## config.mk

```make
export PLATFORM = asap7
export DESIGN_NAME = laser_sweep_ctrl_flat
export DESIGN_NICKNAME = d
export VERILOG_FILES = /design/src/rtl/laser_sweep_ctrl_pkg.sv /design/src/rtl/laser_sweep_ctrl_if.sv /design/src/rtl/laser_raster_cnt.sv /design/src/rtl/laser_sweep_ctrl.sv /design/src/flat_wrapper.sv
export SDC_FILE = /design/constraint.sdc
export NUM_CORES = 1
export LEC_CHECK = 0
export ABC_AREA = 1
export BUFFER_PORTS_ARGS = -buffer_cell BUFx2_ASAP7_75t_R
export CAP_MARGIN = 25
export CORE_MARGIN = 1.2
export CORE_UTILIZATION = 54
export CORNER = TC
export CTS_CLUSTER_DIAMETER = 40
export DETAILED_ROUTE_END_ITERATION = 10
export PLACE_DENSITY = 0.8
export RECOVER_POWER = 100
export SLEW_MARGIN = 5
export SYNTH_ARGS = -nofsm -noshare
export SYNTH_HDL_FRONTEND = slang
export SYNTH_SLANG_ARGS = --single-unit
```

## constraint.sdc

```tcl
# times in ps, capacitances in fF
create_clock -name CLK -period 285 [get_ports CLK]
set_input_delay 14.25 -clock CLK [delete_from_list [all_inputs] [get_ports CLK]]
set_output_delay 14.25 -clock CLK [all_outputs]
set_load 1 [all_outputs]
```

## src/rtl/laser_sweep_ctrl_pkg.sv

```systemverilog
// Shared types and constants for the LASER two-circle sweep scheduler.
package laser_pkg;

    // Controller states, in the order a normal search visits them.
    typedef enum logic [2:0] {
        IDLE   = 3'd0,
        INIT   = 3'd1,
        SWEEP1 = 3'd2,
        SWEEP2 = 3'd3,
        CHECK  = 3'd4,
        OUTPUT = 3'd5
    } state_t;

    localparam int COORD_W = 4;
    localparam int N_PTS   = 40;

    // Starting centers: spread the two circles across the grid diagonal.
    localparam logic [COORD_W-1:0] INIT_C1_X = 4'd4;
    localparam logic [COORD_W-1:0] INIT_C1_Y = 4'd4;
    localparam logic [COORD_W-1:0] INIT_C2_X = 4'd11;
    localparam logic [COORD_W-1:0] INIT_C2_Y = 4'd11;

endpackage

```

## src/rtl/laser_sweep_ctrl_if.sv

```systemverilog
// Candidate-evaluation handshake between the sweep controller (master)
// and the external coverage evaluator (slave).
interface laser_sweep_ctrl_if #(
    parameter int CNT_W = 6
);
    logic             eval_req;
    logic             eval_ack;
    logic [CNT_W-1:0] eval_cnt;
    logic [3:0]       cand_x;
    logic [3:0]       cand_y;
    logic [3:0]       fix_x;
    logic [3:0]       fix_y;

    modport master (
        output eval_req, cand_x, cand_y, fix_x, fix_y,
        input  eval_ack, eval_cnt
    );

    modport slave (
        input  eval_req, cand_x, cand_y, fix_x, fix_y,
        output eval_ack, eval_cnt
    );
endinterface

```

## src/rtl/laser_raster_cnt.sv

```systemverilog
// Raster candidate index: y in the upper nibble, x in the lower, so a plain
// increment walks x inner / y outer and wraps 255 -> 0 at the end of a sweep.
module laser_raster_cnt (
    input  logic       i_clk,
    input  logic       i_rst,
    input  logic       i_clr,
    input  logic       i_adv,
    output logic [3:0] o_cand_x,
    output logic [3:0] o_cand_y,
    output logic       o_last
);
    logic [7:0] r_idx;

    // Index register: cleared outside sweeps, advanced on each accepted candidate.
    always_ff @(posedge i_clk) begin
        if (i_rst || i_clr) begin
            r_idx <= 8'd0;
        end else if (i_adv) begin
            r_idx <= r_idx + 8'd1;
        end
    end

    assign o_cand_x = r_idx[3:0];
    assign o_cand_y = r_idx[7:4];
    assign o_last   = (r_idx == 8'hFF);
endmodule

```

## src/rtl/laser_sweep_ctrl.sv

```systemverilog
// Sweep scheduler for the LASER two-circle coverage search.
// Optional feature macro: LASER_EARLY_EXIT_EN (full coverage ends the search
// immediately with the current candidate).
//
//   state  | meaning
//   IDLE   | waiting for start
//   INIT   | load starting centers, clear pass history
//   SWEEP1 | raster C1 candidates against fixed C2
//   SWEEP2 | raster C2 candidates against fixed C1
//   CHECK  | decide between another pass pair and finishing
//   OUTPUT | one-cycle DONE strobe
module laser_sweep_ctrl
    import laser_pkg::*;
#(
    parameter int MAX_ITER = 4,
    parameter int CNT_W    = 6
) (
    input  logic               CLK,
    input  logic               RST,
    input  logic               start,
    output logic               busy,
    laser_sweep_ctrl_if.master eval_bus,
    output logic [COORD_W-1:0] C1X,
    output logic [COORD_W-1:0] C1Y,
    output logic [COORD_W-1:0] C2X,
    output logic [COORD_W-1:0] C2Y,
    output logic               DONE
);
    state_t             r_state;
    logic               r_busy;
    logic               r_eval_req;
    logic               r_done;
    logic [COORD_W-1:0] r_fix_x, r_fix_y;
    logic [COORD_W-1:0] r_c1x, r_c1y, r_c2x, r_c2y;
    logic [COORD_W-1:0] r_best_x, r_best_y;
    logic [CNT_W-1:0]   r_best_cnt;
    logic [CNT_W-1:0]   r_prev_total;
    logic [2:0]         r_iter;

    logic               w_hs;
    logic               w_better;
    logic               w_full;
    logic               w_last;
    logic               w_clr;
    logic [COORD_W-1:0] w_sel_x, w_sel_y;
    logic [COORD_W-1:0] w_cand_x, w_cand_y;

    assign w_hs     = r_eval_req && eval_bus.eval_ack;
    assign w_better = w_hs && (eval_bus.eval_cnt > r_best_cnt);
    assign w_full   = w_hs && (eval_bus.eval_cnt == CNT_W'(N_PTS));
    assign w_clr    = (r_state != SWEEP1) && (r_state != SWEEP2);
    // Winner of the sweep including the sample being accepted this cycle.
    assign w_sel_x  = w_better ? w_cand_x : r_best_x;
    assign w_sel_y  = w_better ? w_cand_y : r_best_y;

    laser_raster_cnt u_raster (
        .i_clk    (CLK),
        .i_rst    (RST),
        .i_clr    (w_clr),
        .i_adv    (w_hs),
        .o_cand_x (w_cand_x),
        .o_cand_y (w_cand_y),
        .o_last   (w_last)
    );

    assign eval_bus.cand_x   = w_cand_x;
    assign eval_bus.cand_y   = w_cand_y;
    assign eval_bus.eval_req = r_eval_req;
    assign eval_bus.fix_x    = r_fix_x;
    assign eval_bus.fix_y    = r_fix_y;
    assign busy = r_busy;
    assign DONE = r_done;
    assign C1X  = r_c1x;
    assign C1Y  = r_c1y;
    assign C2X  = r_c2x;
    assign C2Y  = r_c2y;

    // Search FSM with all outputs registered.
    always_ff @(posedge CLK) begin
        if (RST) begin
            r_state      <= IDLE;
            r_busy       <= 1'b0;
            r_eval_req   <= 1'b0;
            r_done       <= 1'b0;
            r_fix_x      <= '0;
            r_fix_y      <= '0;
            r_c1x        <= '0;
            r_c1y        <= '0;
            r_c2x        <= '0;
            r_c2y        <= '0;
            r_best_x     <= '0;
            r_best_y     <= '0;
            r_best_cnt   <= '0;
            r_prev_total <= '0;
            r_iter       <= '0;
        end else begin
            r_done <= 1'b0;
            case (r_state)
                IDLE: begin
                    if (start) begin
                        r_busy  <= 1'b1;
                        r_state <= INIT;
                    end
                end
                INIT: begin
                    r_c1x        <= INIT_C1_X;
                    r_c1y        <= INIT_C1_Y;
                    r_c2x        <= INIT_C2_X;
                    r_c2y        <= INIT_C2_Y;
                    r_prev_total <= '0;
                    r_iter       <= '0;
                    r_best_cnt   <= '0;
                    r_best_x     <= '0;
                    r_best_y     <= '0;
                    r_fix_x      <= INIT_C2_X;
                    r_fix_y      <= INIT_C2_Y;
                    r_eval_req   <= 1'b1;
                    r_state      <= SWEEP1;
                end
                SWEEP1: begin
                    if (w_better) begin
                        r_best_cnt <= eval_bus.eval_cnt;
                        r_best_x   <= w_cand_x;
                        r_best_y   <= w_cand_y;
                    end
                    if (w_hs && w_last) begin
                        r_c1x      <= w_sel_x;
                        r_c1y      <= w_sel_y;
                        r_fix_x    <= w_sel_x;
                        r_fix_y    <= w_sel_y;
                        r_best_cnt <= '0;
                        r_best_x   <= '0;
                        r_best_y   <= '0;
                        r_state    <= SWEEP2;
                    end
`ifdef LASER_EARLY_EXIT_EN
                    if (w_full) begin
                        r_c1x      <= w_cand_x;
                        r_c1y      <= w_cand_y;
                        r_eval_req <= 1'b0;
                        r_done     <= 1'b1;
                        r_state    <= OUTPUT;
                    end
`endif
                end
                SWEEP2: begin
                    if (w_better) begin
                        r_best_cnt <= eval_bus.eval_cnt;
                        r_best_x   <= w_cand_x;
                        r_best_y   <= w_cand_y;
                    end
                    // best_cnt survives the end of SWEEP2 so CHECK can judge the pair.
                    if (w_hs && w_last) begin
                        r_c2x      <= w_sel_x;
                        r_c2y      <= w_sel_y;
                        r_eval_req <= 1'b0;
                        r_state    <= CHECK;
                    end
`ifdef LASER_EARLY_EXIT_EN
                    if (w_full) begin
                        r_c2x      <= w_cand_x;
                        r_c2y      <= w_cand_y;
                        r_eval_req <= 1'b0;
                        r_done     <= 1'b1;
                        r_state    <= OUTPUT;
                    end
`endif
                end
                CHECK: begin
                    r_iter <= r_iter + 3'd1;
                    if ((r_best_cnt > r_prev_total) && (int'(r_iter) + 1 < MAX_ITER)) begin
                        r_prev_total <= r_best_cnt;
                        r_best_cnt   <= '0;
                        r_best_x     <= '0;
                        r_best_y     <= '0;
                        r_fix_x      <= r_c2x;
                        r_fix_y      <= r_c2y;
                        r_eval_req   <= 1'b1;
                        r_state      <= SWEEP1;
                    end else begin
                        r_done  <= 1'b1;
                        r_state <= OUTPUT;
                    end
                end
                OUTPUT: begin
                    r_busy  <= 1'b0;
                    r_state <= IDLE;
                end
                default: begin
                    r_state <= IDLE;
                end
            endcase
        end
    end
endmodule

```

## src/flat_wrapper.sv

```systemverilog
// flat-port wrapper written by rule: the top's interface ports become plain ports
module laser_sweep_ctrl_flat import laser_pkg::*;
#(
    parameter int MAX_ITER = 4,
    parameter int CNT_W    = 6
)
  (CLK, RST, start, busy, C1X, C1Y, C2X, C2Y, DONE, eval_bus_eval_req, eval_bus_cand_x, eval_bus_cand_y, eval_bus_fix_x, eval_bus_fix_y, eval_bus_eval_ack, eval_bus_eval_cnt);
  laser_sweep_ctrl_if #(.CNT_W(CNT_W)) eval_bus_i ();
  input  logic CLK;
  input  logic RST;
  input  logic start;
  output logic busy;
  output logic [COORD_W-1:0] C1X;
  output logic [COORD_W-1:0] C1Y;
  output logic [COORD_W-1:0] C2X;
  output logic [COORD_W-1:0] C2Y;
  output logic DONE;
  output wire logic [$bits(eval_bus_i.eval_req)-1:0] eval_bus_eval_req;
  output wire logic [$bits(eval_bus_i.cand_x)-1:0] eval_bus_cand_x;
  output wire logic [$bits(eval_bus_i.cand_y)-1:0] eval_bus_cand_y;
  output wire logic [$bits(eval_bus_i.fix_x)-1:0] eval_bus_fix_x;
  output wire logic [$bits(eval_bus_i.fix_y)-1:0] eval_bus_fix_y;
  input wire logic [$bits(eval_bus_i.eval_ack)-1:0] eval_bus_eval_ack;
  input wire logic [$bits(eval_bus_i.eval_cnt)-1:0] eval_bus_eval_cnt;
  assign eval_bus_eval_req = eval_bus_i.eval_req;
  assign eval_bus_cand_x = eval_bus_i.cand_x;
  assign eval_bus_cand_y = eval_bus_i.cand_y;
  assign eval_bus_fix_x = eval_bus_i.fix_x;
  assign eval_bus_fix_y = eval_bus_i.fix_y;
  assign eval_bus_i.eval_ack = eval_bus_eval_ack;
  assign eval_bus_i.eval_cnt = eval_bus_eval_cnt;
  laser_sweep_ctrl #(.MAX_ITER(MAX_ITER), .CNT_W(CNT_W)) u_core (.CLK(CLK), .RST(RST), .start(start), .busy(busy), .eval_bus(eval_bus_i), .C1X(C1X), .C1Y(C1Y), .C2X(C2X), .C2Y(C2Y), .DONE(DONE));
endmodule
```

==> results of run 1 <==
## area by class of cell
class                           count  area [µm²]  share of cell area, %
Multi-Input combinational cell    299       31.17                  47.60
Sequential cell                    61       17.83                  27.23
Timing Repair Buffer              110       9.215                  14.07
Inverter                           80       3.660                  5.588
Tap cell                           72       2.100                  3.206
Clock buffer                       14       1.371                  2.093
Clock inverter                      2      0.1458                 0.2226
## worst max-delay path by stage
stage	startpoint	endpoint	slack, ps	cells past startpoint
2_1_floorplan	u_core.r_state[2]	u_core.eval_bus.fix_x[0]	-5	8
3_3_place_gp	u_core.r_best_cnt[1]	u_core.eval_bus.fix_x[2]	3	10
6_report	u_core.r_best_cnt[5]	u_core.r_best_y[1]	8	9
5_1_grt	u_core.r_best_cnt[1]	u_core.eval_bus.fix_x[3]	-5	10
4_1_cts	u_core.r_best_cnt[1]	u_core.r_best_x[2]	0.1	9
3_5_place_dp	u_core.r_best_cnt[1]	u_core.eval_bus.fix_x[2]	-2	10
## synth_stat cells, drive strengths merged
master  count  area [µm²]
OR2         5      0.4374
AO22        1      0.1312
NAND3       1      0.1604
OAI21      67       7.815
BUF        18       1.443
NOR3        1      0.1604
AOI21      45       5.249
OAI22       4      0.5832
OA211       3      0.3499
AOI22       3      0.4374
NAND2      69       6.094
AND2       12       1.108
DFFHQN     61       17.79
NOR2       52       4.724
AND3       11       1.079
AO21       13       1.137
INV        80       3.645
OA21       11       1.123
AOI211      1      0.1750
## timing repair
action / in CTS / in global routing
setup endpoints to repair: 12 / 40
setup buffers: 1 / 17
hold endpoints to repair: 10 / 0
hold buffers: 10 / 0
gates resized for setup: 2 / 8
pin swaps: 1 / 8
## sequential cells by signal, summed over array words and instances (netlist names)
signal and cells:
u_core.u_raster.r_idx 8, u_core.r_best_cnt 6, u_core.r_prev_total 6, u_core.C1X 4
u_core.C1Y 4, u_core.C2X 4, u_core.C2Y 4, u_core.eval_bus.fix_x 4
u_core.eval_bus.fix_y 4, u_core.r_best_x 4, u_core.r_best_y 4, u_core.r_iter 3
u_core.r_state 3, u_core.DONE 1, u_core.busy 1, u_core.eval_bus.eval_req 1
## cells by family after synthesis
logic type	share of synthesized area, %
and+or+nand+nor	25.66
AOI/OAI and AO/OA	31.69
buffers and inverters	9.486
DFF	33.16
## metal layers
| metal | track usage (%) | routed length (µm) |
|---|---|---|
| M7 | 0 | 0 |
| M6 | 0 | 0 |
| M5 | 3.459 | 36 |
| M4 | 1.887 | 85 |
| M3 | 18.61 | 541 |
| M2 | 18.28 | 382 |
## metrics by stage
step / cell area, µm² / setup WS [ps] / util, % / setup TNS (ps)
after global placement: 61.21 / 2.519 / 63.72 / 0
final: 65.49 / 7.804 / 68.18 / 0
after detailed placement: 61.21 / -2.073 / 63.72 / -2.073
after global routing: 65.49 / -5.123 / 68.18 / -22.48
after floorplan: 53.83 / -5.074 / - / -40.59
after CTS: 63.57 / 0.1116 / 66.18 / 0
## power groups by stage
stage,Combinational (W),Sequential (W),Clock [W]
after global routing,0.000596,0.000362,0.000182
final,0.000566,0.000359,0.000173
after global placement,0.000531,0.000372,0
after floorplan,0.000419,0.000366,0
after CTS,0.000543,0.000361,0.000174
after detailed placement,0.000537,0.000373,0
## worst max-delay path, delay by kind of cell (launching register included)
kind | cells | cell delay, ps
AOI/OAI and AO/OA | 5 | 80
DFF | 1 | 74
buffers and inverters | 2 | 54
and+or+nand+nor | 2 | 52
==> impl_results.md, run 1 <==
- Crit path top cell by count: AOI21x1
- Fillers: 487
- Drt drc: 0
- Total Power: 0.001098 W
- Netlist cell types: 27
- Fraction of layout cells with a size suffix above 1: 31.63%
- Largest net degree at the start of global routing: 27
- Layout Nets: 571
- Pwr dens: 16760 nW/µm²
- Vias post-DR: 4025
- Pleak: 63.38 nW
- CTS tree: done
- Mapped cell area: 53.64 µm²
- Post-Synthesis Net Count: 468
- Chip Width: 12.37 µm
- YS warnings: 1
- Hold path start: start
- Antenna Nets Post-Route: 0
- Startpoint types: flip-flop
- Rel. slew slack: 61.02%
- Die height: 12.37 µm
- Worst slew pin tran: 124.7 ps
- R2r endpoint: u_core.r_best_y[1]
- Number of cells on the worst hold path: 5
- Internal Power: 0.0006368 W
- Tcrit/Tclk final: 97.26%
- First-pass GRT wire length: 1717 µm
- RSZ-0062 raised after global routing: yes
- Initial Util: 55.84%
- Top Ports: 45
- Reg2reg path depth: 9
- HP Class: in -> reg
- Vias in the first global route: 3847
- Max Cap Violations: 0
- Total CTS buffers: 9
- Sequential power share: 32.7%
- Root Driver: BUFx2
- Clk sinks: 61
- Area grow syn2layout: 22.10%
- Maximum clock frequency: 3608 MHz
- IO Port Bufs: 44
- Worst reg-to-reg setup slack: 8 ps
- Crit path DAT: 325 ps
- Comb pwr share: 51.5%
- Critical R2R Launch: u_core.r_best_cnt[5]
- Slowest-stage cell, CP: DFFHQNx1
- GRT Overall Usage: 8.713%
- Most frequent cells in the layout: 73 x INVx1, 68 x BUFx2, 67 x OAI21x1
- Switching pwr: 0.0004612 W
- Final Non-Filler Cells: 638
- Latest clock arrival within the worst-skew pair: 64 ps
- Post-DP HPWL: 825.3 µm
- Die ar.: 152.9 µm²
- Gpl congestion: 0.5729
- Clock transition at the registers of the reported paths: 33 ps
- Run status: finished, final reports clean
- Worst stage delay on the critical path: 74 ps
- Vias per cell: 6.309
- DR WL/cell: 1.639 µm
- Rows: 36
- Syn Inst Count: 458
- First DRT Iteration DRCs: 67
- Drt total wl: 1046 µm
- CP endpoint kind: flip-flop
- Final setup fails: 0
- Hold Violations, Final: 0
- Antenna cells: 0
- Worst Clk Skew: 5.525 ps
- CP max FO: 12
- Pins Over Slew Limit: 0
- Sequential area share after synthesis: 33.16%
- Commonest non-fill, non-tap cell in the layout: INVx1
- Critical Path RT: 333 ps
- Worst path cell trace: NOR2x1 -> AOI21x1 -> AOI21x1 -> AOI21x1 -> BUFx6f -> BUFx6f -> AND2x2 -> OAI21x1 -> AOI21x1
- Pre-antenna DRT Iters: 4
- Avg Cell Area, Syn: 0.1171 µm²
- CTS Buffer Depth: 2
- Dpl cells: 594
- WS Path Type: reg -> reg
- Global route overflow: 0
- End of the worst hold path: u_core.r_state[0]
- Core Footprint: 96.05 µm²
- Hold_ws: 1.171 ps
- Clock network fraction of design power: 15.8%
- Switching share of power: 42.00%
- Period minus WS final: 277.2 ps
- #FFs+latches synth: 61
- H-tree depth: 3
- VDD IR-drop max: 0.007283 V
(Power assumes the default switching activity.)
==> run 2, diff against run 1 <==
--- a/config.mk
+++ b/config.mk
@@ -15,6 +15,7 @@
 export DETAILED_ROUTE_END_ITERATION = 10
 export PLACE_DENSITY = 0.8
 export RECOVER_POWER = 100
+export REMOVE_ABC_BUFFERS = 1
 export SLEW_MARGIN = 5
 export SYNTH_ARGS = -nofsm -noshare
 export SYNTH_HDL_FRONTEND = slang
==> run 2 against run 1 <==
Sequential cell count unchanged. Combinational power decreased by 2%. Final cell count decreased by 3.0%. Core utilization decreased by 1.4 points. Via count decreased by 0.37%.
==> impl_results.md, run 2 (synthesis gave the netlist of run 1 again) <==
- Fillers: 517
- Pre-antenna DRT Iters: 2
- Final Non-Filler Cells: 619
- HP Class: in -> reg
- Global Route M2 Usage: 18.16%
- Rel. slew slack: 62.02%
- Most frequent cells in the layout: 72 x INVx1, 69 x BUFx2, 67 x OAI21x1
- First-pass GRT wire length: 1743 µm
- Die ar.: 152.9 µm²
- Reg2reg path depth: 9
- CTS tree: done
- M3 GRT Util: 19.21%
- DR WL/cell: 1.724 µm
- Run status: finished, final reports clean
- Clk sinks: 61
- Worst reg-to-reg setup slack: 7 ps
- Post-DP HPWL: 804.2 µm
- Vias in the first global route: 3886
- Pwr dens: 16980 nW/µm²
- Chip Width: 12.37 µm
- GRT Overall Usage: 8.769%
- Critical Path RT: 333 ps
- WS Path Type: reg -> reg
- First DRT Iteration DRCs: 46
- Gpl congestion: 0.5593
- H-tree depth: 3
- Area grow syn2layout: 19.60%
- R2r endpoint: u_core.r_best_x[0]
- Largest net degree at the start of global routing: 27
- M4 global-route usage: 1.939%
- Maximum clock frequency: 3591 MHz
- Slowest-stage cell, CP: DFFHQNx1
- Vias post-DR: 4010
- Flip-flop count of the largest register after layout: 8
- Number of cells on the worst hold path: 5
- Drt drc: 0
- Vias per cell: 6.478
- CP top delay family: compound AO/OA/AOI/OAI gates
- Top Ports: 45
- Hold path start: start
- Largest registers: u_core.u_raster.r_idx x8, u_core.r_best_cnt x6, u_core.r_prev_total x6
- Final core occ: 66.79%
- Top reg by flops: u_core.u_raster.r_idx
- IO Port Bufs: 44
- Worst slew pin tran: 121.5 ps
- Drt total wl: 1067 µm
- VDD IR-drop max: 0.008751 V
- Rows: 36
- CP bufs+invs: 2
- Global route overflow: 0
- Antenna cells: 0
- Layout Nets: 553
- Hold Violations, Final: 0
- RSZ-0062 raised after global routing: yes
- Worst stage delay on the critical path: 75 ps
- Startpoint types: flip-flop
- Commonest non-fill, non-tap cell in the layout: INVx1
- Crit path DAT: 326 ps
- CP max FO: 5
- Core Footprint: 96.05 µm²
- Grt peak-use layer: M3
- Pleak: 60.76 nW
- Crit path top cell by count: AOI21x1
- CTS Buffer Depth: 2
- Dpl cells: 586
- Total CTS buffers: 9
- Worst path cell trace: NOR2x1 -> AOI21x1 -> AOI21x1 -> AOI21x1 -> BUFx6f -> BUFx6f -> AND2x4 -> OAI21x1 -> AOI21x1
- Die height: 12.37 µm
- Worst Clk Skew: 5.501 ps
- Clock transition at the registers of the reported paths: 32 ps
- Latest clock arrival within the worst-skew pair: 63 ps
- Critical R2R Launch: u_core.r_best_cnt[5]
- CP endpoint kind: flip-flop
- Antenna Nets Post-Route: 0
- Pins Over Slew Limit: 0
- Fraction of layout cells with a size suffix above 1: 29.43%
- End of the worst hold path: u_core.r_state[0]
- Max Cap Violations: 0
- Initial Util: 55.84%
- Period minus WS final: 278.5 ps
- Root Driver: BUFx2
- Tcrit/Tclk final: 97.70%
- Final setup fails: 0
==> run 2: changes by cell type in the layout (fill, tap and decap cells not counted), sizes merged <==
cell / change
BUF: -19
==> run 2: through the flow <==
step	instance area [µm²]	worst slack, ps	TNS, ps	total power [W]	hold slack, ps
4_1_cts	62.72	4.538	0	0.001070	1.444
2_1_floorplan	52.20	-63.04	-1464	0.0007577	8.959
6_report	64.15	6.549	0	0.001089	2.874
3_5_place_dp	60.54	7.711	0	0.0008995	46.17
5_1_grt	64.15	-5.284	-43.38	0.001128	1.580
3_3_place_gp	60.54	12.72	0	0.0008920	45.69
==> run 2: where the power goes <==
| group | internal, W | switching [W] | leakage, nW | total (W) |
|---|---|---|---|---|
| combinational | 0.000206 | 0.000345 | 45.4 | 0.000552 |
| clock | 0.0000845 | 0.0000954 | 1.82 | 0.000180 |
| sequential | 0.000335 | 0.0000223 | 13.6 | 0.000357 |
| total | 0.000626 | 0.000463 | 60.8 | 0.00109 |
==> run 2: how the worst max path moves through the flow <==
stage / from / endpoint / slack (ps) / depth (start not counted)
floorplan: u_core.r_best_cnt[3] / u_core.r_best_cnt[0] / -63 / 8
global placement: u_core.r_best_cnt[3] / u_core.eval_bus.fix_x[2] / 13 / 10
detailed placement: u_core.r_best_cnt[3] / u_core.eval_bus.fix_x[2] / 8 / 10
CTS: u_core.r_best_cnt[5] / u_core.r_best_y[0] / 5 / 8
global route: u_core.r_best_cnt[5] / u_core.r_best_x[0] / -5 / 9
finish: u_core.r_best_cnt[5] / u_core.r_best_x[0] / 7 / 9
==> run 2: metal layers <==
layer | wire length [µm] | vias up
M7 | 0 | -
M6 | 0 | 0
M5 | 33 | 0
M4 | 91 | 34
M3 | 567 | 210
M2 | 375 | 2145
M1 | - | 1621
==> run 2: layout make-up <==
type	instances	area [µm²]	share of cell area, %
Multi-Input combinational cell	299	31.35	48.86
Clock inverter	2	0.1458	0.2273
Sequential cell	61	17.80	27.75
Timing Repair Buffer	92	7.698	12.00
Clock buffer	13	1.385	2.159
Inverter	80	3.674	5.727
Tap cell	72	2.100	3.273
==> run 2: tightest hold or removal path: stages <==
cell	delay, ps
BUFx2	13
BUFx2	17
INVx1	8
AOI21x1	19
AOI21x1	12
==> run 2: what timing repair did <==
item                                    CTS  global route
endpoints found under the setup margin    0            26
setup buffers                             0             7
gates resized for setup                   0            16
hold buffers                              9             1
hold endpoints to repair                 10             1
==> run 3, diff against run 2 <==
--- a/config.mk
+++ b/config.mk
@@ -19,4 +19,6 @@
 export SLEW_MARGIN = 5
 export SYNTH_ARGS = -nofsm -noshare
 export SYNTH_HDL_FRONTEND = slang
+export SYNTH_HIERARCHICAL = 1
+export SYNTH_MINIMUM_KEEP_SIZE = 0
 export SYNTH_SLANG_ARGS = --single-unit
==> run 3 against run 2 <==
Critical endpoint is now u_core/eval_bus.fix_x[1]. Design area rose by 7.8%. Die area is 3.7% higher. First-iteration DRC count increased by 26%. Non-clock buffer count up 17. The run now ends with setup timing unresolved. Register-to-register slack worse by 9 ps. Fmax shrank 3.1%. Worst setup slack got worse by 9.1 ps. Count of clock-buffer cells in the layout is 1 higher.
==> impl_results.md, run 3 <==
- Crit path top cell by count: NOR2x2
- YS warnings: 34
- H-tree depth: 3
- Period minus WS final: 287.5 ps
- Final setup fails: 8
- Total Power: 0.001195 W
- HP Class: in -> reg
- IO Port Bufs: 44
- Antenna cells: 0
- Layout Nets: 576
- Largest registers: u_core/u_raster/r_idx x8, u_core/r_best_cnt x6, u_core/r_prev_total x6
- First-pass GRT wire length: 1695 µm
- Vias in the first global route: 3874
- Max Cap Violations: 0
- Sequential area share after synthesis: 31.72%
- Core Footprint: 100.9 µm²
- Tcrit/Tclk final: 100.9%
- Syn Inst Count: 458
- DP Worst Slack: -12.85 ps
- Commonest non-fill, non-tap cell in the layout: INVx1
- Top cells by area, synth: DFFHQNx1 32%, NAND2x1 8.7%, AOI21x1 7.3%
- Pre-antenna DRT Iters: 4
- Top reg by flops: u_core/u_raster/r_idx
- Drt drc: 0
- Async set-or-reset flop fraction in the synthesized netlist: 0%
- Final instance area: 69.15 µm²
- Fraction of layout cells with a size suffix above 1: 42.03%
- Crit path DAT: 339 ps
- Post-DP Area: 64.36 µm²
- GRT Overall Usage: 7.928%
- Top FF cell, synth: DFFHQNx1
- Netlist cell types: 33
- Critical Path RT: 336 ps
- First DRT Iteration DRCs: 58
- Rows: 37
- Clk sinks: 61
- Gpl congestion: 0.5609
- Worst stage delay on the critical path: 63 ps
- Pwr dens: 17280 nW/µm²
- Latest clock arrival within the worst-skew pair: 63 ps
- Most frequent cells in the layout: 76 x INVx1, 68 x BUFx2, 59 x DFFHQNx1
- Vias per cell: 6.093
- Post-synth top area cell: DFFHQNx1
- CP endpoint kind: flip-flop
- Clock transition at the registers of the reported paths: 35 ps
- Worst path cell trace: NOR3x1 -> AND3x1 -> AND3x4 -> NOR2x2 -> NOR2x1 -> INVx2 -> NOR3x2 -> BUFx3 -> OAI21x1 -> NOR2x2
- Pins Over Slew Limit: 0
- Chip Width: 12.59 µm
- Die ar.: 158.5 µm²
- CTS Buffer Depth: 2
- Maximum clock frequency: 3478 MHz
- Total CTS buffers: 9
- CTS tree: done
- Worst slew pin tran: 131.1 ps
- Failing checks: setup timing
- Post-synth top cells: 79 x INVx1, 61 x DFFHQNx1, 56 x NAND2x1
- Root Driver: BUFx2
- Post-synth top area share: 31.72%
- Run status: finished, violations left
- DR WL/cell: 1.544 µm
- WS Path Type: reg -> reg
- Pleak: 69.31 nW
- Top Ports: 45
- VDD IR-drop max: 0.007540 V
- Area grow syn2layout: 23.32%
- Flip-flop count of the largest register after layout: 8
- Rel. slew slack: 59.04%
- Antenna Nets Post-Route: 0
- Die height: 12.59 µm
- Avg Cell Area, Syn: 0.1224 µm²
- Global route overflow: 0
- Count leader, synth: INVx1
- Mapped cell area: 56.08 µm²
- Largest net degree at the start of global routing: 32
- Drt total wl: 996 µm
- Worst Clk Skew: 5.822 ps
- Setup ws final: -2.504 ps
- Startpoint types: flip-flop
- Post-DP HPWL: 790.7 µm
- Slowest-stage cell, CP: DFFHQNx1
- Hold Violations, Final: 0
- CP max FO: 5
- RSZ-0062 raised after global routing: yes
- #FFs+latches synth: 61
- Vias post-DR: 3930
- Initial Util: 55.59%
[run 3: cell count changes after synthesis, moves of 8 or more]
cell,delta
OAI21x1,-35
NOR2x2,+22
NAND2x2,+21
NOR2x1,-16
OA21x2,+15
NAND2x1,-12
AOI21x1,-10
BUFx3,-9
AOI221x1,+8
[run 3: critical path: cells and delay by family (launching register included)]
family / cells / cell delay [ps]
AND/OR/NAND/NOR: 7 / 152
flip-flops: 1 / 63
buffers and inverters: 2 / 43
AO/OA/AOI/OAI: 1 / 13
[run 3: metal layers]
metal | share of wire [%] | routed length (µm) | track usage [%] | up-vias
M1 | - | - | - | 1655
M2 | 43 | 426 | 18.45 | 2080
M3 | 48 | 479 | 15.53 | 168
M4 | 6.6 | 66 | 2.235 | 27
M5 | 2.4 | 24 | 2.403 | 0
M6 | 0 | 0 | 0 | 0
M7 | 0 | 0 | 0 | -
[run 3: final timing paths]
path,from,slack (ps),to,depth (start not counted)
max,u_core/u_raster/r_idx[6],-3,u_core/eval_bus.fix_x[1],10
min,start,8,u_core/busy,4
max reg2reg,u_core/u_raster/r_idx[6],-3,u_core/eval_bus.fix_x[1],10
min reg2reg,u_core/C1X[2],63,u_core/C1X[2],1
[run 3: where the power goes]
part	switching (W)	internal [W]
registers	0.0000302	0.000342
clock network	0.0000997	0.000148
logic	0.000335	0.000240
total	0.000465	0.000730
[run 3: per-stage QoR]
stage | TNS (ps) | hold slack (ps) | std cells | util (%)
global placement | -36.01 | 60.32 | 607 | 63.80
detailed placement | -96.44 | 61.09 | 607 | 63.80
global route | -134.4 | 1.838 | 645 | 68.55
CTS | 0 | 5.108 | 638 | 67.52
floorplan | -1708 | 8.959 | 446 | -
finish | -13.90 | 7.546 | 645 | 68.55
[run 3: cell families (layout without fill, tap and decap cells)]
group | after synthesis | in the layout | synth area share (%)
buf+inv | 108 | 221 | 10.56
simple gates | 159 | 159 | 30.60
flops | 61 | 61 | 31.72
compound gates | 130 | 130 | 27.12
[run 3: cell type report]
cell class,instances,area (µm²)
Tap cell,74,2.158
Fill cell,504,31.73
Clock buffer,14,2.143
Multi-Input combinational cell,289,32.76
Timing Repair Buffer,109,9.317
Inverter,96,4.811
Sequential cell,61,17.82
Clock inverter,2,0.1458
[run 3: timing repair]
item                                    in CTS  in global routing
setup buffers                                7                  7
endpoints found under the hold margin       11                  0
hold buffers                                 8                  0
gates resized for setup                      5                 14
pin swaps                                    6                 22
endpoints found under the setup margin      27                 28
